<file path="config.mk">
export PLATFORM = ihp-sg13g2
export DESIGN_NAME = aoi21_cell_exerciser
export DESIGN_NICKNAME = d
export VERILOG_FILES = /design/src/rtl/aoi21_cell_exerciser.sv
export SDC_FILE = /design/constraint.sdc
export NUM_CORES = 1
export LEC_CHECK = 0
export ABC_AREA = 1
export ABC_CLOCK_PERIOD_IN_PS = 4650
export BUFFER_PORTS_ARGS = -buffer_cell sg13g2_buf_2
export CAP_MARGIN = 0
export CORE_MARGIN = 22
export CORE_UTILIZATION = 55
export DETAILED_ROUTE_END_ITERATION = 7
export PLACE_DENSITY = 0.78
export REMOVE_ABC_BUFFERS = 1
export SLEW_MARGIN = 20
export SYNTH_ARGS = -nofsm -noshare
export SYNTH_HDL_FRONTEND = slang
export SYNTH_SLANG_ARGS = --single-unit
</file>
<file path="constraint.sdc">
create_clock -name CLK -period 4.65 [get_ports CLK]
set_input_delay 0.2325 -clock CLK [delete_from_list [all_inputs] [get_ports CLK]]
set_output_delay 0.2325 -clock CLK [all_outputs]
set_load 0.1 [all_outputs]
</file>
<file path="src/rtl/aoi21_cell_exerciser.sv">
// aoi21_cell_exerciser: drives Gray-coded vectors into an AOI21 cell, checks QN, counts errors and toggles
// Ports:
//   CLK, RSTB      clock (rising edge), asynchronous active-low reset
//   START, REPEAT  run request (sampled in IDLE) and pass count (0 means 1)
//   IN1..IN3       registered cell inputs; QN is the cell output read back
//   BUSY, DONE     run in progress / one-cycle end-of-run pulse
//   PASS           no mismatches in the last run, held until the next START accept
//   ERR_CNT        saturating mismatch count
//   TOG_CNT        saturating count of QN changes between consecutive samples
module aoi21_cell_exerciser #(
    parameter int SETTLE_CYCLES = 2,
    parameter int REPEAT_W      = 8
) (
    input  logic                CLK,
    input  logic                RSTB,
    input  logic                START,
    input  logic [REPEAT_W-1:0] REPEAT,
    output logic                IN1,
    output logic                IN2,
    output logic                IN3,
    input  logic                QN,
    output logic                BUSY,
    output logic                DONE,
    output logic                PASS,
    output logic [7:0]          ERR_CNT,
    output logic [15:0]         TOG_CNT
);
    localparam logic [2:0] IDLE   = 3'd0;
    localparam logic [2:0] APPLY  = 3'd1;
    localparam logic [2:0] SETTLE = 3'd2;
    localparam logic [2:0] SAMPLE = 3'd3;
    localparam logic [2:0] FINISH = 3'd4;
    localparam int SW = (SETTLE_CYCLES < 2) ? 1 : $clog2(SETTLE_CYCLES);
    localparam logic [SW-1:0] SET_LAST = SW'(SETTLE_CYCLES > 0 ? SETTLE_CYCLES - 1 : 0);

    logic [2:0]          state;
    logic [2:0]          idx;
    logic [2:0]          vec;
    logic [REPEAT_W-1:0] reps;
    logic [REPEAT_W-1:0] pass_cnt;
    logic [SW-1:0]       settle;
    logic                first;
    logic                prev;
    logic                exp_qn;
    logic                last;
    logic [7:0]          err_nxt;

    // Binary-to-Gray gives the single-input-toggle order 000,001,011,010,110,111,101,100
    assign vec     = idx ^ (idx >> 1);
    assign exp_qn  = ~((vec[2] & vec[1]) | vec[0]);
    assign last    = (idx == 3'd7) && (pass_cnt == reps - REPEAT_W'(1));
    assign err_nxt = (QN != exp_qn && ERR_CNT != 8'hFF) ? ERR_CNT + 8'd1 : ERR_CNT;
    assign BUSY    = (state == APPLY) || (state == SETTLE) || (state == SAMPLE);
    assign DONE    = (state == FINISH);

    always_ff @(posedge CLK or negedge RSTB) begin
        if (!RSTB) begin
            state    <= IDLE;
            idx      <= '0;
            reps     <= '0;
            pass_cnt <= '0;
            settle   <= '0;
            first    <= 1'b0;
            prev     <= 1'b0;
            IN1      <= 1'b0;
            IN2      <= 1'b0;
            IN3      <= 1'b0;
            PASS     <= 1'b0;
            ERR_CNT  <= '0;
            TOG_CNT  <= '0;
        end else begin
            case (state)
                IDLE: if (START) begin
                    reps     <= (REPEAT == '0) ? REPEAT_W'(1) : REPEAT;
                    idx      <= '0;
                    pass_cnt <= '0;
                    first    <= 1'b1;
                    PASS     <= 1'b0;
                    ERR_CNT  <= '0;
                    TOG_CNT  <= '0;
                    state    <= APPLY;
                end
                APPLY: begin
                    {IN1, IN2, IN3} <= vec;
                    settle          <= '0;
                    state           <= (SETTLE_CYCLES == 0) ? SAMPLE : SETTLE;
                end
                SETTLE: begin
                    settle <= settle + SW'(1);
                    state  <= (settle == SET_LAST) ? SAMPLE : SETTLE;
                end
                SAMPLE: begin
                    ERR_CNT <= err_nxt;
                    if (!first && QN != prev && TOG_CNT != 16'hFFFF)
                        TOG_CNT <= TOG_CNT + 16'd1;
                    prev     <= QN;
                    first    <= 1'b0;
                    idx      <= idx + 3'd1;
                    pass_cnt <= (idx == 3'd7) ? pass_cnt + REPEAT_W'(1) : pass_cnt;
                    // PASS is resolved with the final sample's error update folded in
                    if (last)
                        PASS <= (err_nxt == 8'd0);
                    state <= last ? FINISH : APPLY;
                end
                default: state <= IDLE;
            endcase
        end
    end
endmodule

</file>
<file path="ihp-sg13g2_excerpts/config.mk">
# Some lines of ihp-sg13g2/config.mk
# A value set with ?= is a default, which the design's own settings replace.
export DONT_USE_CELLS += \
sg13g2_lgcp_1 \
sg13g2_sighold \
sg13g2_slgcp_1 \
sg13g2_dfrbp_2
export MIN_ROUTING_LAYER    ?= Metal2
export MAX_ROUTING_LAYER    ?= Metal5
</file>
<file path="ihp-sg13g2_excerpts/tech.lef">
# Some lines of ihp-sg13g2/lef/sg13g2_tech.lef
LAYER Metal1
  TYPE ROUTING ;
  DIRECTION HORIZONTAL ;
  PITCH 0.42 ;
  WIDTH 0.16 ;
END Metal1
LAYER Metal2
  TYPE ROUTING ;
  DIRECTION VERTICAL ;
  PITCH 0.48 ;
  WIDTH 0.20 ;
END Metal2
LAYER Metal3
  TYPE ROUTING ;
  DIRECTION HORIZONTAL ;
  PITCH 0.42 ;
  WIDTH 0.20 ;
END Metal3
LAYER Metal4
  TYPE ROUTING ;
  DIRECTION VERTICAL ;
  PITCH 0.48 ;
  WIDTH 0.20 ;
END Metal4
LAYER Metal5
  TYPE ROUTING ;
  DIRECTION HORIZONTAL ;
  PITCH 0.42 ;
  WIDTH 0.20 ;
END Metal5
# Some lines of ihp-sg13g2/lef/sg13g2_stdcell.lef
SITE CoreSite
  CLASS CORE ;
  SIZE 0.48 BY 3.78 ;
END CoreSite
</file>
<file path="ihp-sg13g2_excerpts/setRC.tcl">
# Some lines of ihp-sg13g2/setRC.tcl
# Resistance in kohm and capacitance in pF, per um of wire. Final timing uses extracted values instead.
set_layer_rc -layer Metal2 -resistance 2.53519E-03 -capacitance 1.69121E-04
set_layer_rc -layer Metal3 -resistance 1.54329E-03 -capacitance 1.82832E-04
set_layer_rc -layer Metal4 -resistance 6.31424E-04 -capacitance 1.66454E-04
set_layer_rc -layer Metal5 -resistance 6.84051E-04 -capacitance 8.57431E-05
set_wire_rc -signal -resistance 2.07259E-03 -capacitance 1.73072E-04
set_wire_rc -clock -resistance 2.48603E-03 -capacitance 1.44812E-04
</file>
<file path="ihp-sg13g2_excerpts/cells.lib">
/* Excerpt of the cell library that the flow read, with its values unchanged. Cells: for some kinds
   of gate, the type with the most instances after synthesis of the first run. It also covers part
   of the worst setup path after layout of the first run. Some of that path's arcs have their delay
   table, in full. Further tables are examples, with their first few index points only. Everything
   else is left out. */
/* ihp-sg13g2/lib/sg13g2_stdcell_typ_1p20V_25C.lib */
library (sg13g2_stdcell_typ_1p20V_25C) {
  delay_model : table_lookup;
  capacitive_load_unit (1,pf);
  leakage_power_unit : "1pW";
  time_unit : "1ns";
  voltage_unit : "1V";
  nom_temperature : 25;
  nom_voltage : 1.2;
  operating_conditions (sg13g2_stdcell_typ_1p20V_25C) {
    process : 1;
    temperature : 25;
    voltage : 1.2;
  }
  power_lut_template (POWER_7x7ds1) {
    variable_1 : input_transition_time;
    variable_2 : total_output_net_capacitance;
  }
  lu_table_template (TIMING_DELAY_7x7ds1) {
    variable_1 : input_net_transition;
    variable_2 : total_output_net_capacitance;
  }
  power_lut_template (passive_POWER_7x1ds1) {
    variable_1 : input_transition_time;
  }
  cell (sg13g2_buf_1) {
    area : 7.2576;
    pin (X) {
      direction : "output";
      function : "A";
      max_capacitance : 0.3;
      timing () {
        related_pin : "A";
        timing_sense : positive_unate;
        timing_type : combinational;
        cell_fall (TIMING_DELAY_7x7ds1) {
          index_1 ("0.0186, 0.0966, 0.174, 0.3294, 0.6408, 1.263, 2.5074");
          index_2 ("0.001, 0.0234, 0.039, 0.0648, 0.108, 0.18, 0.3");
          values ( \
            "0.0526983, 0.107891, 0.142774, 0.200168, 0.296146, 0.455843, 0.722237", \
            "0.0854813, 0.142136, 0.177085, 0.234525, 0.330515, 0.491617, 0.756459", \
            "0.105421, 0.163464, 0.198522, 0.256115, 0.352066, 0.511884, 0.778005", \
            "0.132725, 0.194589, 0.229552, 0.287209, 0.383192, 0.54323, 0.809102", \
            "0.16867, 0.237272, 0.27227, 0.32979, 0.425438, 0.585066, 0.851331", \
            "0.212305, 0.292907, 0.329177, 0.387075, 0.482603, 0.641712, 0.908017", \
            "0.262584, 0.362418, 0.402889, 0.463657, 0.559591, 0.719389, 0.985341" \
          );
        }
      }
    }
    pin (A) {
      direction : "input";
      capacitance : 0.00226339;
    }
  }
  cell (sg13g2_dfrbpq_1) {
    area : 48.9888;
    cell_leakage_power : 510.516;
    pin (Q) {
      direction : "output";
      function : "IQ";
      max_capacitance : 0.3;
      timing () {
        related_pin : "CLK";
        timing_sense : non_unate;
        timing_type : rising_edge;
        cell_rise (TIMING_DELAY_7x7ds1) {
          index_1 ("0.0186, 0.0966, 0.174, 0.3294, 0.6408, 1.263, 2.5074");
          index_2 ("0.001, 0.0234, 0.039, 0.0648, 0.108, 0.18, 0.3");
          values ( \
            "0.156312, 0.221556, 0.264872, 0.336742, 0.456284, 0.655461, 0.98727", \
            "0.193883, 0.259702, 0.303134, 0.374646, 0.494267, 0.693571, 1.02603", \
            "0.219552, 0.28525, 0.328671, 0.400172, 0.519756, 0.718981, 1.05283", \
            "0.258003, 0.323679, 0.367198, 0.438686, 0.558207, 0.75734, 1.0894", \
            "0.313349, 0.378983, 0.422406, 0.494019, 0.613563, 0.812697, 1.14462", \
            "0.389671, 0.455303, 0.498808, 0.570266, 0.689911, 0.889149, 1.22102", \
            "0.492522, 0.55849, 0.601935, 0.673454, 0.793027, 0.992345, 1.32417" \
          );
        }
      }
    }
    pin (CLK) {
      direction : "input";
      capacitance : 0.00276968;
      internal_power () {
        rise_power (passive_POWER_7x1ds1) {
          index_1 ("0.0186, 0.0966, 0.174");
          values ( \
            "0.0110468, 0.0106605, 0.0106869" \
          );
        }
      }
    }
    pin (D) {
      direction : "input";
      capacitance : 0.00141962;
    }
    pin (RESET_B) {
      direction : "input";
      capacitance : 0.00508666;
    }
    ff (IQ,IQN) {
      clear : "RESET_B'";
      clocked_on : "CLK";
      next_state : "D";
    }
  }
  cell (sg13g2_nand2_1) {
    area : 7.2576;
    cell_leakage_power : 81.2456;
    pin (Y) {
      direction : "output";
      function : "!(A*B)";
      max_capacitance : 0.3;
      timing () {
        related_pin : "A";
        timing_sense : negative_unate;
        timing_type : combinational;
        cell_rise (TIMING_DELAY_7x7ds1) {
          index_1 ("0.0186, 0.0966, 0.174, 0.3294, 0.6408, 1.263, 2.5074");
          index_2 ("0.001, 0.0234, 0.039, 0.0648, 0.108, 0.18, 0.3");
          values ( \
            "0.022718, 0.0868603, 0.130096, 0.20142, 0.320847, 0.520133, 0.85146", \
            "0.0437056, 0.129513, 0.174291, 0.246105, 0.365471, 0.565524, 0.89649", \
            "0.0541793, 0.163308, 0.213434, 0.287968, 0.407899, 0.606988, 0.938816", \
            "0.0673349, 0.215685, 0.278617, 0.36541, 0.493274, 0.695091, 1.0268", \
            "0.0822709, 0.29173, 0.37664, 0.49014, 0.644312, 0.865312, 1.20561", \
            "0.0964593, 0.388683, 0.511224, 0.665425, 0.871485, 1.1448, 1.53076", \
            "0.10454, 0.507495, 0.681373, 0.905076, 1.19194, 1.56387, 2.05647" \
          );
        }
      }
      internal_power () {
        related_pin : "B";
        rise_power (POWER_7x7ds1) {
          index_1 ("0.0186, 0.0966, 0.174");
          index_2 ("0.001, 0.0234, 0.039");
          values ( \
            "0.00191815, 0.00206323, 0.00203896", \
            "0.00176814, 0.00192937, 0.00193448", \
            "0.00188254, 0.00186873, 0.00190522" \
          );
        }
      }
    }
    pin (A) {
      direction : "input";
      capacitance : 0.00288593;
    }
    pin (B) {
      direction : "input";
      capacitance : 0.00297812;
    }
  }
  cell (sg13g2_nor2_1) {
    area : 7.2576;
    cell_leakage_power : 82.9235;
    pin (Y) {
      direction : "output";
      function : "!(A+B)";
      max_capacitance : 0.3;
    }
    pin (A) {
      direction : "input";
      capacitance : 0.00304068;
    }
    pin (B) {
      direction : "input";
      capacitance : 0.00291906;
    }
  }
}
</file>
; ---- After elaboration in Yosys (flattened, before gate mapping)
; Cells that the tools add are included.
[totals]
ff_bits = 53
inputBits = 12
output_inout_bits = 30
[classes]
add_sub_neg = 6
eq_ne = 14
mux = 21
bitwise_logic = 4
n_reduce_logical = 17
[op_table]
columns = operator, count
row1 = $mux W16, 2
row2 = $mux W8, 4
row3 = $pmux W16 S2, 1
row4 = $pmux W8 S2, 2
row5 = $add A16 B1 Y16 const B, 1
row6 = $add A8 B1 Y8 const B, 2
row7 = $logic_not A8 Y1, 2
row8 = $ne A16 B16 Y1 const B, 1
row9 = $pmux W3 S4, 1
row10 = $mux W3, 3
row11 = $reduce_and A3 Y1, 3
row12 = $eq A8 B8 Y1, 1
row13 = $ne A8 B8 Y1 const B, 1
row14 = $sub A8 B1 Y8 const B, 1
row15 = $eq A3 B2 Y1 const B, 2
row16 = $eq A3 B3 Y1 const B, 2
row17 = $pmux W1 S2, 3
row18 = $pmux W3 S2, 1
row19 = $logic_and A1 B1 Y1, 4
row20 = $mux W1, 4
row21 = $ne A2 B1 Y1 const B, 2
row22 = $ne A2 B2 Y1 const B, 2
row23 = $reduce_and A2 Y1, 2
row24 = $reduce_bool A2 Y1, 2
row25 = other kinds (11), 13

; ---- Longest topological paths before layout
; Gate-level depths: netlist of the first run.
[depth]
depth_word = 10
ltp_mapped = 15

; ---- Worst setup path after synthesis of the first run
; No wires, ideal clock.
[synth_timing]
path_type = register -> register
from = register TOG_CNT[0]
to = register TOG_CNT[14]
setup_ns = 0.121
arrival_time_ns = 1.944
slack_ns = 2.585
path_stages_with_launch = 14
path_buffers = 2
period_less_slack_ns = 2.065
path_cell_list = dfrbpq_1 nand2_2 nor3_2 nand4_1 nor3_2 nand4_1 nor3_2 nand3_1 nand3_1 buf_8 nand2_2 buf_8 nand2_2 nand2_1
[synth_between]
elab_chain_len = 4
word_cells_on_any_way = 7
classes_between = add/sub (1) / eq/ne (2) / mux (2) / reduce/logical (2)
[synth_lines]
columns = item, line
row1 = from (decl), 26  ; output logic [15:0] TOG_CNT
row2 = from (signal assigned), 95  ; TOG_CNT <= TOG_CNT + 16'd1;
row3 = "parallel branches: the longest is 4 deep, another holds $add A16 B1 Y16", n/a
; Parallel ways; which one is timed is not known. The select of a mux whose other input is x is not followed.
; A chain may end at the register's enable or synchronous reset.

; ---- Worst setup path in the final report of the first run
[layout_timing]
from = register TOG_CNT[0]
to = register TOG_CNT[9]
; The elaborated chain is that of the path after synthesis.

; ---- The excerpt's cells in the synthesized netlist of the first run
[synth_cell_usage]
columns = cell_type, count, total_area_um2
row1 = nand2_1, 54, 391.9
row2 = dfrbpq_1, 53, 2596.4
row3 = nor2_1, 53, 384.7
row4 = buf_1, 7, 50.8
row5 = types not in the excerpt (19), 191, 1772.6
row6 = total, 358, 5196.4

; ---- Cell delays on the worst setup path of the routed design of the first run
; Loads are pin plus wire capacitance. Wire resistance can move a delay away from a plain table lookup.
[layout_path_start]
path_type = register -> register
launch_clock_arrival_ns = 0.2345
[layout_arcs]
columns = cell_type, arc, edge_in_out, wire_delay_in_ns, in_slew_ns, load_pF, cell_delay_ns
row1 = dfrbpq_1, CLK -> Q, rise -> rise, 0.0000, 0.0497, 0.0233, 0.2364
row2 = nand2_2, A -> Y, rise -> fall, 0.0004, 0.1008, 0.0140, 0.0841
row3 = nor3_2, C -> Y, fall -> rise, 0.0002, 0.0642, 0.0160, 0.1291
row4 = nand4_1, A -> Y, rise -> fall, 0.0002, 0.1351, 0.0139, 0.2038
row5 = nor3_2, C -> Y, fall -> rise, 0.0001, 0.1908, 0.0150, 0.1573
row6 = nand4_1, A -> Y, rise -> fall, 0.0001, 0.1448, 0.0142, 0.2103
row7 = nor3_2, C -> Y, fall -> rise, 0.0001, 0.1956, 0.0182, 0.1747
row8 = nand3_1, A -> Y, rise -> fall, 0.0001, 0.1633, 0.0066, 0.1242
row9 = nand3_1, A -> Y, fall -> rise, 0.0000, 0.1006, 0.0180, 0.1134
row10 = nand2_2, A -> Y, rise -> fall, 0.0003, 0.1040, 0.0223, 0.1072
row11 = buf_1, A -> X, fall -> fall, 0.0002, 0.0880, 0.0443, 0.1845
row12 = nand2_1, A -> Y, fall -> rise, 0.0007, 0.1420, 0.0053, 0.0688
row13 = nand2_1, A -> Y, rise -> fall, 0.0000, 0.0532, 0.0018, 0.0440
[layout_capture]
arrival_time_ns = 2.0748
required_time_ns = 4.7776
slack_ns = 2.7028

==> results of run 1 <==
## power groups by stage
| stage | Sequential (mW) | Combinational [mW] | Clock, mW |
|---|---|---|---|
| floorplan | 0.964 | 0.262 | 0 |
| global placement | 0.837 | 0.508 | 0 |
| detailed placement | 0.841 | 0.520 | 0 |
| CTS | 0.833 | 0.521 | 0.175 |
| global route | 0.843 | 0.563 | 0.190 |
| finish | 0.831 | 0.517 | 0.171 |
## logic make-up after synthesis
group | synth area share (%)
buf+inv | 7.09
simple gates | 30.7
mux | 1.40
compound gates | 6.70
flops | 50.0
xor+xnor | 4.19
## layer usage
| layer | GRT usage [%] | up-vias |
|---|---|---|
| Metal5 | 0 | - |
| Metal4 | 0.0475 | 0 |
| Metal3 | 9.98 | 49 |
| Metal2 | 16.5 | 1032 |
| Metal1 | - | 1323 |
## critical path: cells and delay by family (launching register included)
kind | cells | cell delay (ns)
AND/OR/NAND/NOR | 11 | 1.40
flip-flops | 1 | 0.24
buffers and inverters | 1 | 0.18
## area by class of cell
class                           count  area [sq um]
Multi-Input combinational cell    247          2230
Clock inverter                      3          16.3
Clock buffer                        9           131
Sequential cell                    53          2600
Timing Repair Buffer               63           532
Fill cell                         514          3390
Inverter                           48           261
## synth_stat cells, types with 4 or more instances
cell type  instances  area [sq um]
nand4_1            5          54.4
xnor2_1           12           174
nor3_1            27           245
nand3_1           23           209
dfrbpq_1          53          2600
buf_1              7          50.8
inv_1             48           261
nor2_1            53           385
a21oi_1           16           145
nand2b_1           4          36.3
nand2_1           54           392
mux2_1             4          72.6
o21ai_1           20           181
nand2_2           12           131
## path summary, 6_finish.rpt
path                               end  slack (ns)  depth (start not counted)
setup / recovery            TOG_CNT[9]        2.70                         12
hold / removal             pass_cnt[7]        0.17                          1
setup reg to reg            TOG_CNT[9]        2.70                         12
hold reg to reg                 settle        0.30                          2
max in group asynchronous   ERR_CNT[2]        3.56                          5
min in group CLK               reps[1]        0.17                          3
## registers in the layout, summed over array words and instances (netlist names)
signal and cells:
pass_cnt 8, first 1, ERR_CNT 8, state 3
reps 8, TOG_CNT 16, prev 1, PASS 1
IN1 1, IN2 1, idx 3, IN3 1
settle 1
## per-stage QoR
step | instances | area (sq um) | worst slack (ns)
floorplan | 348 | 5090 | 2.39
global placement | 411 | 5620 | 2.82
detailed placement | 411 | 5620 | 2.73
CTS | 423 | 5770 | 2.72
global route | 423 | 5770 | 2.52
finish | 423 | 5770 | 2.70
==> metrics.yaml, run 1 <==
detailed_routing:
  routed-wl-metal4_um: 258
  wl_per_cell_um: 21.0
  routedLengthmetal2_mm: 4.70
  vias: 2404
  via_per_inst: 5.68
  ant_nets: 0
  wirelength_mm: 8.89
  drcViolationCount: 0
  routed.top_layer: "Metal4"
  wl_metal3_mm: 3.94
  first_pass_iters: 4
  drtIter0Drc: 118
floorplanning:
  std_cell_rows: 25
  die_h_um: 141
  nWellTaps: 0
  core_sq_mm: 0.00916
  start_util_pct: 56.7
  chipWidth_um: 141
  num_io_pins: 42
  dieArea_sq_mm: 0.0199
setup_path:
  crit_path_max_fanout: 8
  cp-end-kind: "flip-flop"
  required_ns: 4.78
  cpPeakStageDelay_ns: 0.24
  cpMaxStageDelayCell: "dfrbpq_1"
  cp-start-kind: "flip-flop"
  crit_chain: "nand2_2 -> nor3_2 -> nand4_1 -> nor3_2 -> nand4_1 -> nor3_2 -> nand3_1 -> nand3_1 -> nand2_2 -> buf_1 -> nand2_1 -> nand2_1"
  critical_path_arrival_ns: 2.07
  r2r-start: "TOG_CNT[0]"
  critPathKind: "flip-flop to flip-flop"
  crit_path_start: "TOG_CNT[0]"
  crit_top_cell: "nor3_2"
clock_tree:
  cts-resized-gates: 0
  clock_latency_ns: 0.24
  holdBufCountCts: 0
  clkTransAtPathRegs_ns: 0.05
  clock_sinks: 53
  h-tree-depth: 3
  cts_root_buffer: "buf_4"
  cts_tree: "done"
  numCtsBuffers: 9
  postCtsSetupBuffers: 0
  cts_buffer_depth: 2
synthesis:
  syn-cell-area_sq_mm: 0.00520
  synth-seq-area-share_pct: 50.0
  postSynthAreaPerCell_sq_um: 14.5
  synth_cell_types: 23
  ys_seq_elements: 53
  yosys_most_used_dff: "dfrbpq_1"
  synth_warnings: 1
  netlist_instances: 358
cells_and_area:
  syn_to_final_growth_pct: 11.0
  final_cell_mix: "54 x nand2_1, 53 x dfrbpq_1, 53 x nor2_1"
  antenna_cells: 0
  fin_nets: 434
  post-route-util_pct: 63.0
  drive_gt1_share_pct: 15.4
  final_common_cell: "nand2_1"
outcome:
  status: "completed"
pwr:
  switchingPower_mw: 0.519
  p_comb_share_pct: 34.0
  totalPowerFinal_mw: 1.52
  ir_drop_v: 0.00245
  netSwitchingFraction_pct: 34.2
  leakage_nw: 230
  powerDensity_mw_per_mm2: 263
  p_seq_share_pct: 54.7
  clkPwrFrac_pct: 11.2
  power.internal_mw: 1.00
sta:
  fin_skew_ns: 0.00488
  fmax_ghz: 0.514
  hold_violations: 0
  min_period_ns: 1.95
  finalSetupTns_ns: 0
  slew_headroom_pct: 85.0
  drv_slew: 0
  rsz0062_at_grt: "no"
  setup_viol: 0
  fin_crit_sh_pct: 41.9
  hold_ws_ns: 0.169
  drv_fanout: 0
  worst_pin_slew_ns: 0.376
global_routing:
  grt_pass1_wl_mm: 14.4
  grt_usage_pct: 6.42
  first_global_vias: 2431
  antenna_found_initial: 0
  grt_start_max_net_pins: 9
  grt_overflow: 0
min_path:
  hp-class: "input pin to asynchronous set/reset pin"
placed_design:
  io_buffers: 41
  gp_congestion: 0.498
  hpwl_mm: 7.16
run:
  cap_violations: 0
Note: power is estimated with default switching activity, not from simulation.
==> inputs of run 2 (changes only) <==
--- a/config.mk
+++ b/config.mk
@@ -5,12 +5,12 @@
 export SDC_FILE = /design/constraint.sdc
 export NUM_CORES = 1
 export LEC_CHECK = 0
-export ABC_AREA = 1
-export ABC_CLOCK_PERIOD_IN_PS = 4650
+export ABC_AREA = 0
+export ABC_CLOCK_PERIOD_IN_PS = 1600
 export BUFFER_PORTS_ARGS = -buffer_cell sg13g2_buf_2
 export CAP_MARGIN = 0
 export CORE_MARGIN = 22
-export CORE_UTILIZATION = 55
+export CORE_UTILIZATION = 52
 export DETAILED_ROUTE_END_ITERATION = 7
 export PLACE_DENSITY = 0.78
 export REMOVE_ABC_BUFFERS = 1
==> constraint.sdc (replaced) <==
create_clock -name CLK -period 1.6 [get_ports CLK]
set_input_delay 0.08 -clock CLK [delete_from_list [all_inputs] [get_ports CLK]]
set_output_delay 0.08 -clock CLK [all_outputs]
set_load 0.1 [all_outputs]
==> run 2 against run 1 <==
Effect of this change:
- register-to-register slack lost 2.5 ns
- worst setup slack got worse by 2.5 ns
- clock power rose to 2.9 times the previous value
- synthesized area decreased by 2.0%
- worst hold slack got worse by 0.13 ns
- die area grew 2.5%
- final cell count shrank 12%
- critical endpoint is now TOG_CNT[3]
- highest routed layer unchanged
==> metrics.yaml, run 2 <==
synthesis:
  synth_common_cells: "53 x dfrbpq_1, 39 x nor2_1, 32 x o21ai_1"
  syn-cell-area_sq_mm: 0.00509  # -2.0%
  ys_seq_elements: 53  # unchanged
  synthXorXnorAreaFrac_pct: 4.84  # +0.65 points
  synthTopCellsByArea: "dfrbpq_1 51%, o21ai_1 5.7%, nor2_1 5.6%, mux2_1 5.3%, a21oi_1 4.6%"
  synth_warnings: 1  # unchanged
  synth_compound_area_share_pct: 11.6  # +4.9 points
  synth_comb_area_leader: "simple AND/OR/NAND/NOR gates"
  synth-seq-area-share_pct: 51.0  # +1.0 points
  synth-simple-area-share_pct: 24.4  # -6.2 points
  postSynthAreaPerCell_sq_um: 16.6  # +14%
  netlist_instances: 307  # -14%
  synth_cell_types: 29  # +26%
  yosys.area.top_type: "dfrbpq_1"
  yosysTopAreaCellShare_pct: 51.0  # +1.0 points
  yosys_most_used_dff: "dfrbpq_1"
  synthMuxAreaShare_pct: 5.34  # +3.9 points
  synth_most_common_cell: "dfrbpq_1"
pwr:
  power.internal_mw: 2.88  # +190%
  powerDensity_mw_per_mm2: 741  # +180%
  p_comb_share_pct: 31.0  # -3.0 points
  ir_drop_v: 0.00650  # +170%
  clkPwrFrac_pct: 11.7  # +0.5 points
  netSwitchingFraction_pct: 31.9  # -2.3 points
  switchingPower_mw: 1.35  # +160%
  p_seq_share_pct: 57.3  # +2.6 points
  leakage_nw: 271  # +18%
setup_path:
  path_buf_inv: 1  # unchanged
  cp-start-kind: "flip-flop"
  critPathKind: "flip-flop to flip-flop"
  cp-end-kind: "flip-flop"
  cpPeakStageDelay_ns: 0.28  # +0.04 ns
  crit_top_cell: "o21ai_1"
  required_ns: 1.70  # -3.08 ns
  crit_chain: "nand3_1 -> nor4_2 -> a21oi_2 -> nor2_2 -> buf_2 -> o21ai_1 -> o21ai_1"
  cpMaxStageDelayCell: "nor4_2"
  critPathTopFamily: "simple AND/OR/NAND/NOR gates"
  critical_path_arrival_ns: 1.53  # -0.54 ns
  crit_path_max_fanout: 8  # unchanged
cells_and_area:
  largest_register_ffs: 16  # unchanged
  antenna_cells: 0  # unchanged
  top_register: "TOG_CNT"
  syn_to_final_growth_pct: 11.9
  fin_nets: 385  # -11%
  final_common_cell: "dfrbpq_1"
  final_cells: 374  # -12%
  final_cell_mix: "53 x dfrbpq_1, 42 x buf_2, 39 x nor2_1"
  post-route-util_pct: 58.6  # -4.3 points
  drive_gt1_share_pct: 14.4  # -0.93 points
floorplanning:
  start_util_pct: 52.4  # -4.3 points
  nWellTaps: 0  # unchanged
  chipWidth_um: 143  # +1.3%
  core_sq_mm: 0.00972  # +6.1%
  dieArea_sq_mm: 0.0204  # +2.5%
  die_h_um: 143  # +1.3%
  std_cell_rows: 26  # +4.0%
  num_io_pins: 42  # unchanged
placed_design:
  io_buffers: 41  # unchanged
  hpwl_mm: 6.68  # -6.7%
  pre_cts_ws_ns: 0.216  # -2.51 ns
  gp_congestion: 0.481  # -3.2%
  numPlacedInstances: 362  # -12%
detailed_routing:
  ant_nets: 0  # unchanged
  wirelength_mm: 8.82  # -0.76%
  vias: 2313  # -3.8%
  wl_per_cell_um: 23.6  # +12%
  via_per_inst: 6.18  # +8.8%
  drcViolationCount: 0  # unchanged
  first_pass_iters: 4  # unchanged
  drtIter0Drc: 118  # unchanged
global_routing:
  first_global_vias: 2287  # -5.9%
  grt_overflow: 0  # unchanged
  grt_pass1_wl_mm: 13.8  # -4.0%
  grt_usage_pct: 6.04  # -0.38 points
  antenna_found_initial: 0  # unchanged
  grt_start_max_net_pins: 9  # unchanged
sta:
  min_period_ns: 1.42  # -0.524 ns
  drv_fanout: 0  # unchanged
  setup_ws_ns: 0.177  # -2.53 ns
  hold_ws_ns: 0.0365  # -0.133 ns
  fin_crit_sh_pct: 89.0  # +47 points
  drv_slew: 0  # unchanged
  worst_pin_slew_ns: 0.318  # -0.0581 ns
  slew_headroom_pct: 87.3  # +2.3 points
  setup_viol: 0  # unchanged
  fmax_ghz: 0.703  # +37%
  finalSetupTns_ns: 0  # unchanged
  fin_skew_ns: 0.00633  # +0.00145 ns
  hold_violations: 0  # unchanged
  rsz0062_at_grt: "no"
outcome:
  status: "completed"
clock_tree:
  postCtsSetupBuffers: 0  # unchanged
  holdBufCountCts: 0  # unchanged
  h-tree-depth: 3  # unchanged
  cts-resized-gates: 0  # unchanged
  clock_sinks: 53  # unchanged
  clock_latency_ns: 0.23  # about the same
  numCtsBuffers: 9  # unchanged
  cts_tree: "done"
  clkTransAtPathRegs_ns: 0.05  # about the same
  cts_root_buffer: "buf_4"
  cts_buffer_depth: 2  # unchanged
min_path:
  hp-class: "input pin to flip-flop"
run:
  cap_violations: 0  # unchanged
==> run 2: power groups by stage <==
stage,Clock (mW),Sequential (mW),Combinational [mW]
final,0.496,2.42,1.31
after global routing,0.543,2.45,1.42
after CTS,0.512,2.41,1.31
after detailed placement,0,2.44,1.30
after global placement,0,2.43,1.27
after floorplan,0,2.70,0.702
==> run 2: final timing paths <==
check                      slack (ns)  depth (start not counted)         end  startpoint
max reg2reg                      0.18                          7  TOG_CNT[3]  TOG_CNT[4]
min                              0.04                          3     reps[0]   REPEAT[0]
max in group asynchronous        0.97                          3  TOG_CNT[9]        RSTB
max                              0.18                          7  TOG_CNT[3]  TOG_CNT[4]
min reg2reg                      0.31                          2        prev        prev
min in group asynchronous        0.07                          1  ERR_CNT[1]        RSTB
==> run 2: routing by layer <==
layer	vias to the layer above	routed length, um	global-route usage [%]
Metal1	1238	-	-
Metal2	1033	5200	16.6
Metal3	42	3490	8.58
Metal4	0	140	0
Metal5	-	0	0
==> run 2: worst reg2reg max path, delay by kind of cell (launching register included) <==
family / cells / stage delay, ns
AO/OA/AOI/OAI: 3 / 0.27
buffers and inverters: 1 / 0.18
flip-flops: 1 / 0.24
AND/OR/NAND/NOR: 3 / 0.61
==> run 2: cells by family after synthesis <==
group / Yosys count
DFF: 53
xor gates and xnor gates: 17
and+or+nand+nor: 139
muxes: 15
buffers and inverters: 20
AOI/OAI and AO/OA: 63
==> run 2: area by class of cell <==
cell class,instances,area [sq um]
sequential,53,2600
clock buffer,9,131
clock inverter,3,16.3
multi-input combinational,234,2360
fill,559,4020
inverter,11,59.9
timing repair buffer,64,541
==> run 2: metrics by stage <==
| step | power [mW] | instance area [sq um] |
|---|---|---|
| floorplan | 3.40 | 5010 |
| global placement | 3.70 | 5550 |
| detailed placement | 3.74 | 5550 |
| CTS | 4.24 | 5700 |
| global route | 4.40 | 5700 |
| finish | 4.22 | 5700 |
==> inputs of run 3 (changes only) <==
--- a/config.mk
+++ b/config.mk
@@ -6,13 +6,13 @@
 export NUM_CORES = 1
 export LEC_CHECK = 0
 export ABC_AREA = 0
-export ABC_CLOCK_PERIOD_IN_PS = 1600
+export ABC_CLOCK_PERIOD_IN_PS = 1700
 export BUFFER_PORTS_ARGS = -buffer_cell sg13g2_buf_2
 export CAP_MARGIN = 0
 export CORE_MARGIN = 22
-export CORE_UTILIZATION = 52
+export CORE_UTILIZATION = 55
 export DETAILED_ROUTE_END_ITERATION = 7
-export PLACE_DENSITY = 0.78
+export PLACE_DENSITY = 0.79
 export REMOVE_ABC_BUFFERS = 1
 export SLEW_MARGIN = 20
 export SYNTH_ARGS = -nofsm -noshare
==> constraint.sdc (replaced) <==
create_clock -name CLK -period 1.7 [get_ports CLK]
set_input_delay 0.085 -clock CLK [delete_from_list [all_inputs] [get_ports CLK]]
set_output_delay 0.085 -clock CLK [all_outputs]
set_load 0.1 [all_outputs]
==> run 3 against run 2 <==
Effect of this change:
- utilization up 4.0 points
- worst setup slack better by 0.042 ns
- non-clock buffer count down 3
- largest cell class unchanged
- critical path depth unchanged
- count of clock-buffer cells in the layout unchanged
- flip-flop and latch count unchanged
- power down 6.7%
- clock skew down 0.0023 ns
- final cell count down 0.80%
==> metrics.yaml, run 3 (same netlist as run 2, synthesis figures left out) <==
clock_tree:
  cts_tree: "done"
  holdBufCountCts: 0  # unchanged
  clock_latency_ns: 0.23  # about the same
  postCtsSetupBuffers: 0  # unchanged
  cts_buffer_depth: 2  # unchanged
  numCtsBuffers: 9  # unchanged
  clock_sinks: 53  # unchanged
  clkTransAtPathRegs_ns: 0.05  # about the same
  cts_root_buffer: "buf_4"
  cts-resized-gates: 0  # unchanged
  h-tree-depth: 3  # unchanged
sta:
  finalSetupTns_ns: 0  # unchanged
  worst_pin_slew_ns: 0.307  # -0.0114 ns
  fin_skew_ns: 0.00402  # -0.00232 ns
  drv_slew: 0  # unchanged
  fin_crit_sh_pct: 87.1  # -1.8 points
  hold_ws_ns: 0.0491  # +0.0126 ns
  slew_headroom_pct: 87.8  # +0.45 points
  fmax_ghz: 0.675  # -3.9%
  setup_viol: 0  # unchanged
  rsz0062_at_grt: "no"
  min_period_ns: 1.48  # +0.0576 ns
  drv_fanout: 0  # unchanged
  hold_violations: 0  # unchanged
pwr:
  p_comb_share_pct: 30.8  # -0.2 points
  p_seq_share_pct: 57.7  # +0.4 points
  powerDensity_mw_per_mm2: 694  # -6.4%
  clkPwrFrac_pct: 11.5  # -0.2 points
  power.internal_mw: 2.71  # -5.8%
  netSwitchingFraction_pct: 31.3  # -0.62 points
  totalPowerFinal_mw: 3.94  # -6.7%
  ir_drop_v: 0.00430  # -34%
  switchingPower_mw: 1.23  # -8.5%
  leakage_nw: 237  # -13%
global_routing:
  grt_pass1_wl_mm: 14.0  # +1.1%
  first_global_vias: 2268  # -0.83%
  grt_overflow: 0  # unchanged
  antenna_found_initial: 0  # unchanged
  grt_usage_pct: 6.18  # +0.14 points
  grt_start_max_net_pins: 9  # unchanged
cells_and_area:
  post-route-util_pct: 62.6  # +4.0 points
  final_cell_mix: "53 x dfrbpq_1, 43 x buf_2, 39 x nor2_1"
  largest_register_ffs: 16  # unchanged
  syn_to_final_growth_pct: 11.5
  fill_cells: 483  # -14%
  final_common_cell: "dfrbpq_1"
  top_register: "TOG_CNT"
  final_cells: 371  # -0.80%
  fin_nets: 382  # -0.78%
  drive_gt1_share_pct: 14.8  # +0.39 points
  seq_area_sq_mm: 0.00260  # unchanged
  antenna_cells: 0  # unchanged
  multi_input_area_sq_mm: 0.00236  # unchanged
detailed_routing:
  ant_nets: 0  # unchanged
  wl_per_cell_um: 23.2  # -1.5%
  wirelength_mm: 8.62  # -2.3%
  drtIter0Drc: 143  # +21%
  first_pass_iters: 4  # unchanged
  vias: 2265  # -2.1%
  via_per_inst: 6.11  # -1.3%
  drcViolationCount: 0  # unchanged
placed_design:
  numPlacedInstances: 359  # -0.83%
  hpwl_mm: 6.74  # +0.96%
  gp_congestion: 0.491  # +1.9%
  io_buffers: 41  # unchanged
setup_path:
  required_ns: 1.80  # +0.10 ns
  cp-end-kind: "flip-flop"
  crit_path_max_fanout: 8  # unchanged
  critPathKind: "flip-flop to flip-flop"
  cp-start-kind: "flip-flop"
  critical_path_arrival_ns: 1.58  # +0.05 ns
floorplanning:
  die_h_um: 140  # -1.9%
  chipWidth_um: 140  # -1.9%
  num_io_pins: 42  # unchanged
  start_util_pct: 56.2  # +3.7 points
  std_cell_rows: 25  # -3.8%
  nWellTaps: 0  # unchanged
  dieArea_sq_mm: 0.0197  # -3.8%
  core_sq_mm: 0.00907  # -6.6%
min_path:
  hp-class: "input pin to flip-flop"
outcome:
  status: "completed"
run:
  cap_violations: 0  # unchanged
## run 3: cell type report
| type | instances | share of cell area (%) |
|---|---|---|
| clock buffer | 9 | 2.30 |
| clock inverter | 3 | 0.288 |
| inverter | 11 | 1.05 |
| multi-input combinational | 234 | 41.5 |
| sequential | 53 | 45.7 |
| timing repair buffer | 61 | 9.17 |
## run 3: power by group through the flow
| stage | Clock, mW | Combinational (mW) | Sequential, mW |
|---|---|---|---|
| floorplan | 0 | 0.661 | 2.54 |
| global placement | 0 | 1.20 | 2.29 |
| detailed placement | 0 | 1.22 | 2.30 |
| CTS | 0.468 | 1.22 | 2.27 |
| global route | 0.503 | 1.33 | 2.31 |
| finish | 0.454 | 1.21 | 2.27 |
## run 3: metrics by stage
stage	setup WS [ns]	instance area, sq um
final	0.219	5680
after global routing	0.0438	5680
after CTS	0.210	5680
after detailed placement	0.222	5530
after global placement	0.275	5530
after floorplan	-0.118	5010
## run 3: metal layers
layer / track usage, % / part of all wire (%) / vias to the layer above / wire length, um
Metal3: 8.68 / 40 / 48 / 3430
Metal2: 17.1 / 58 / 989 / 4980
Metal5: 0 / 0 / - / 0
Metal4: 0 / 2.4 / 0 / 206
Metal1: - / - / 1228 / -
## run 3: final timing paths
kind,to,slack (ns),depth (start not counted),startpoint
setup / recovery,TOG_CNT[3],0.22,7,TOG_CNT[0]
hold / removal,reps[6],0.05,2,REPEAT[6]
setup reg to reg,TOG_CNT[3],0.22,7,TOG_CNT[0]
hold reg to reg,prev,0.31,2,prev
max in group asynchronous,TOG_CNT[14],1.09,3,RSTB
min in group asynchronous,reps[3],0.09,1,RSTB
## run 3: worst max-delay path, cell delays in order, from the launching register on
cell and delay, ns:
dfrbpq_1 0.26, nand3_1 0.23, nor4_2 0.29, a21oi_2 0.12
nor2_2 0.15, buf_2 0.17, o21ai_1 0.09, o21ai_1 0.05
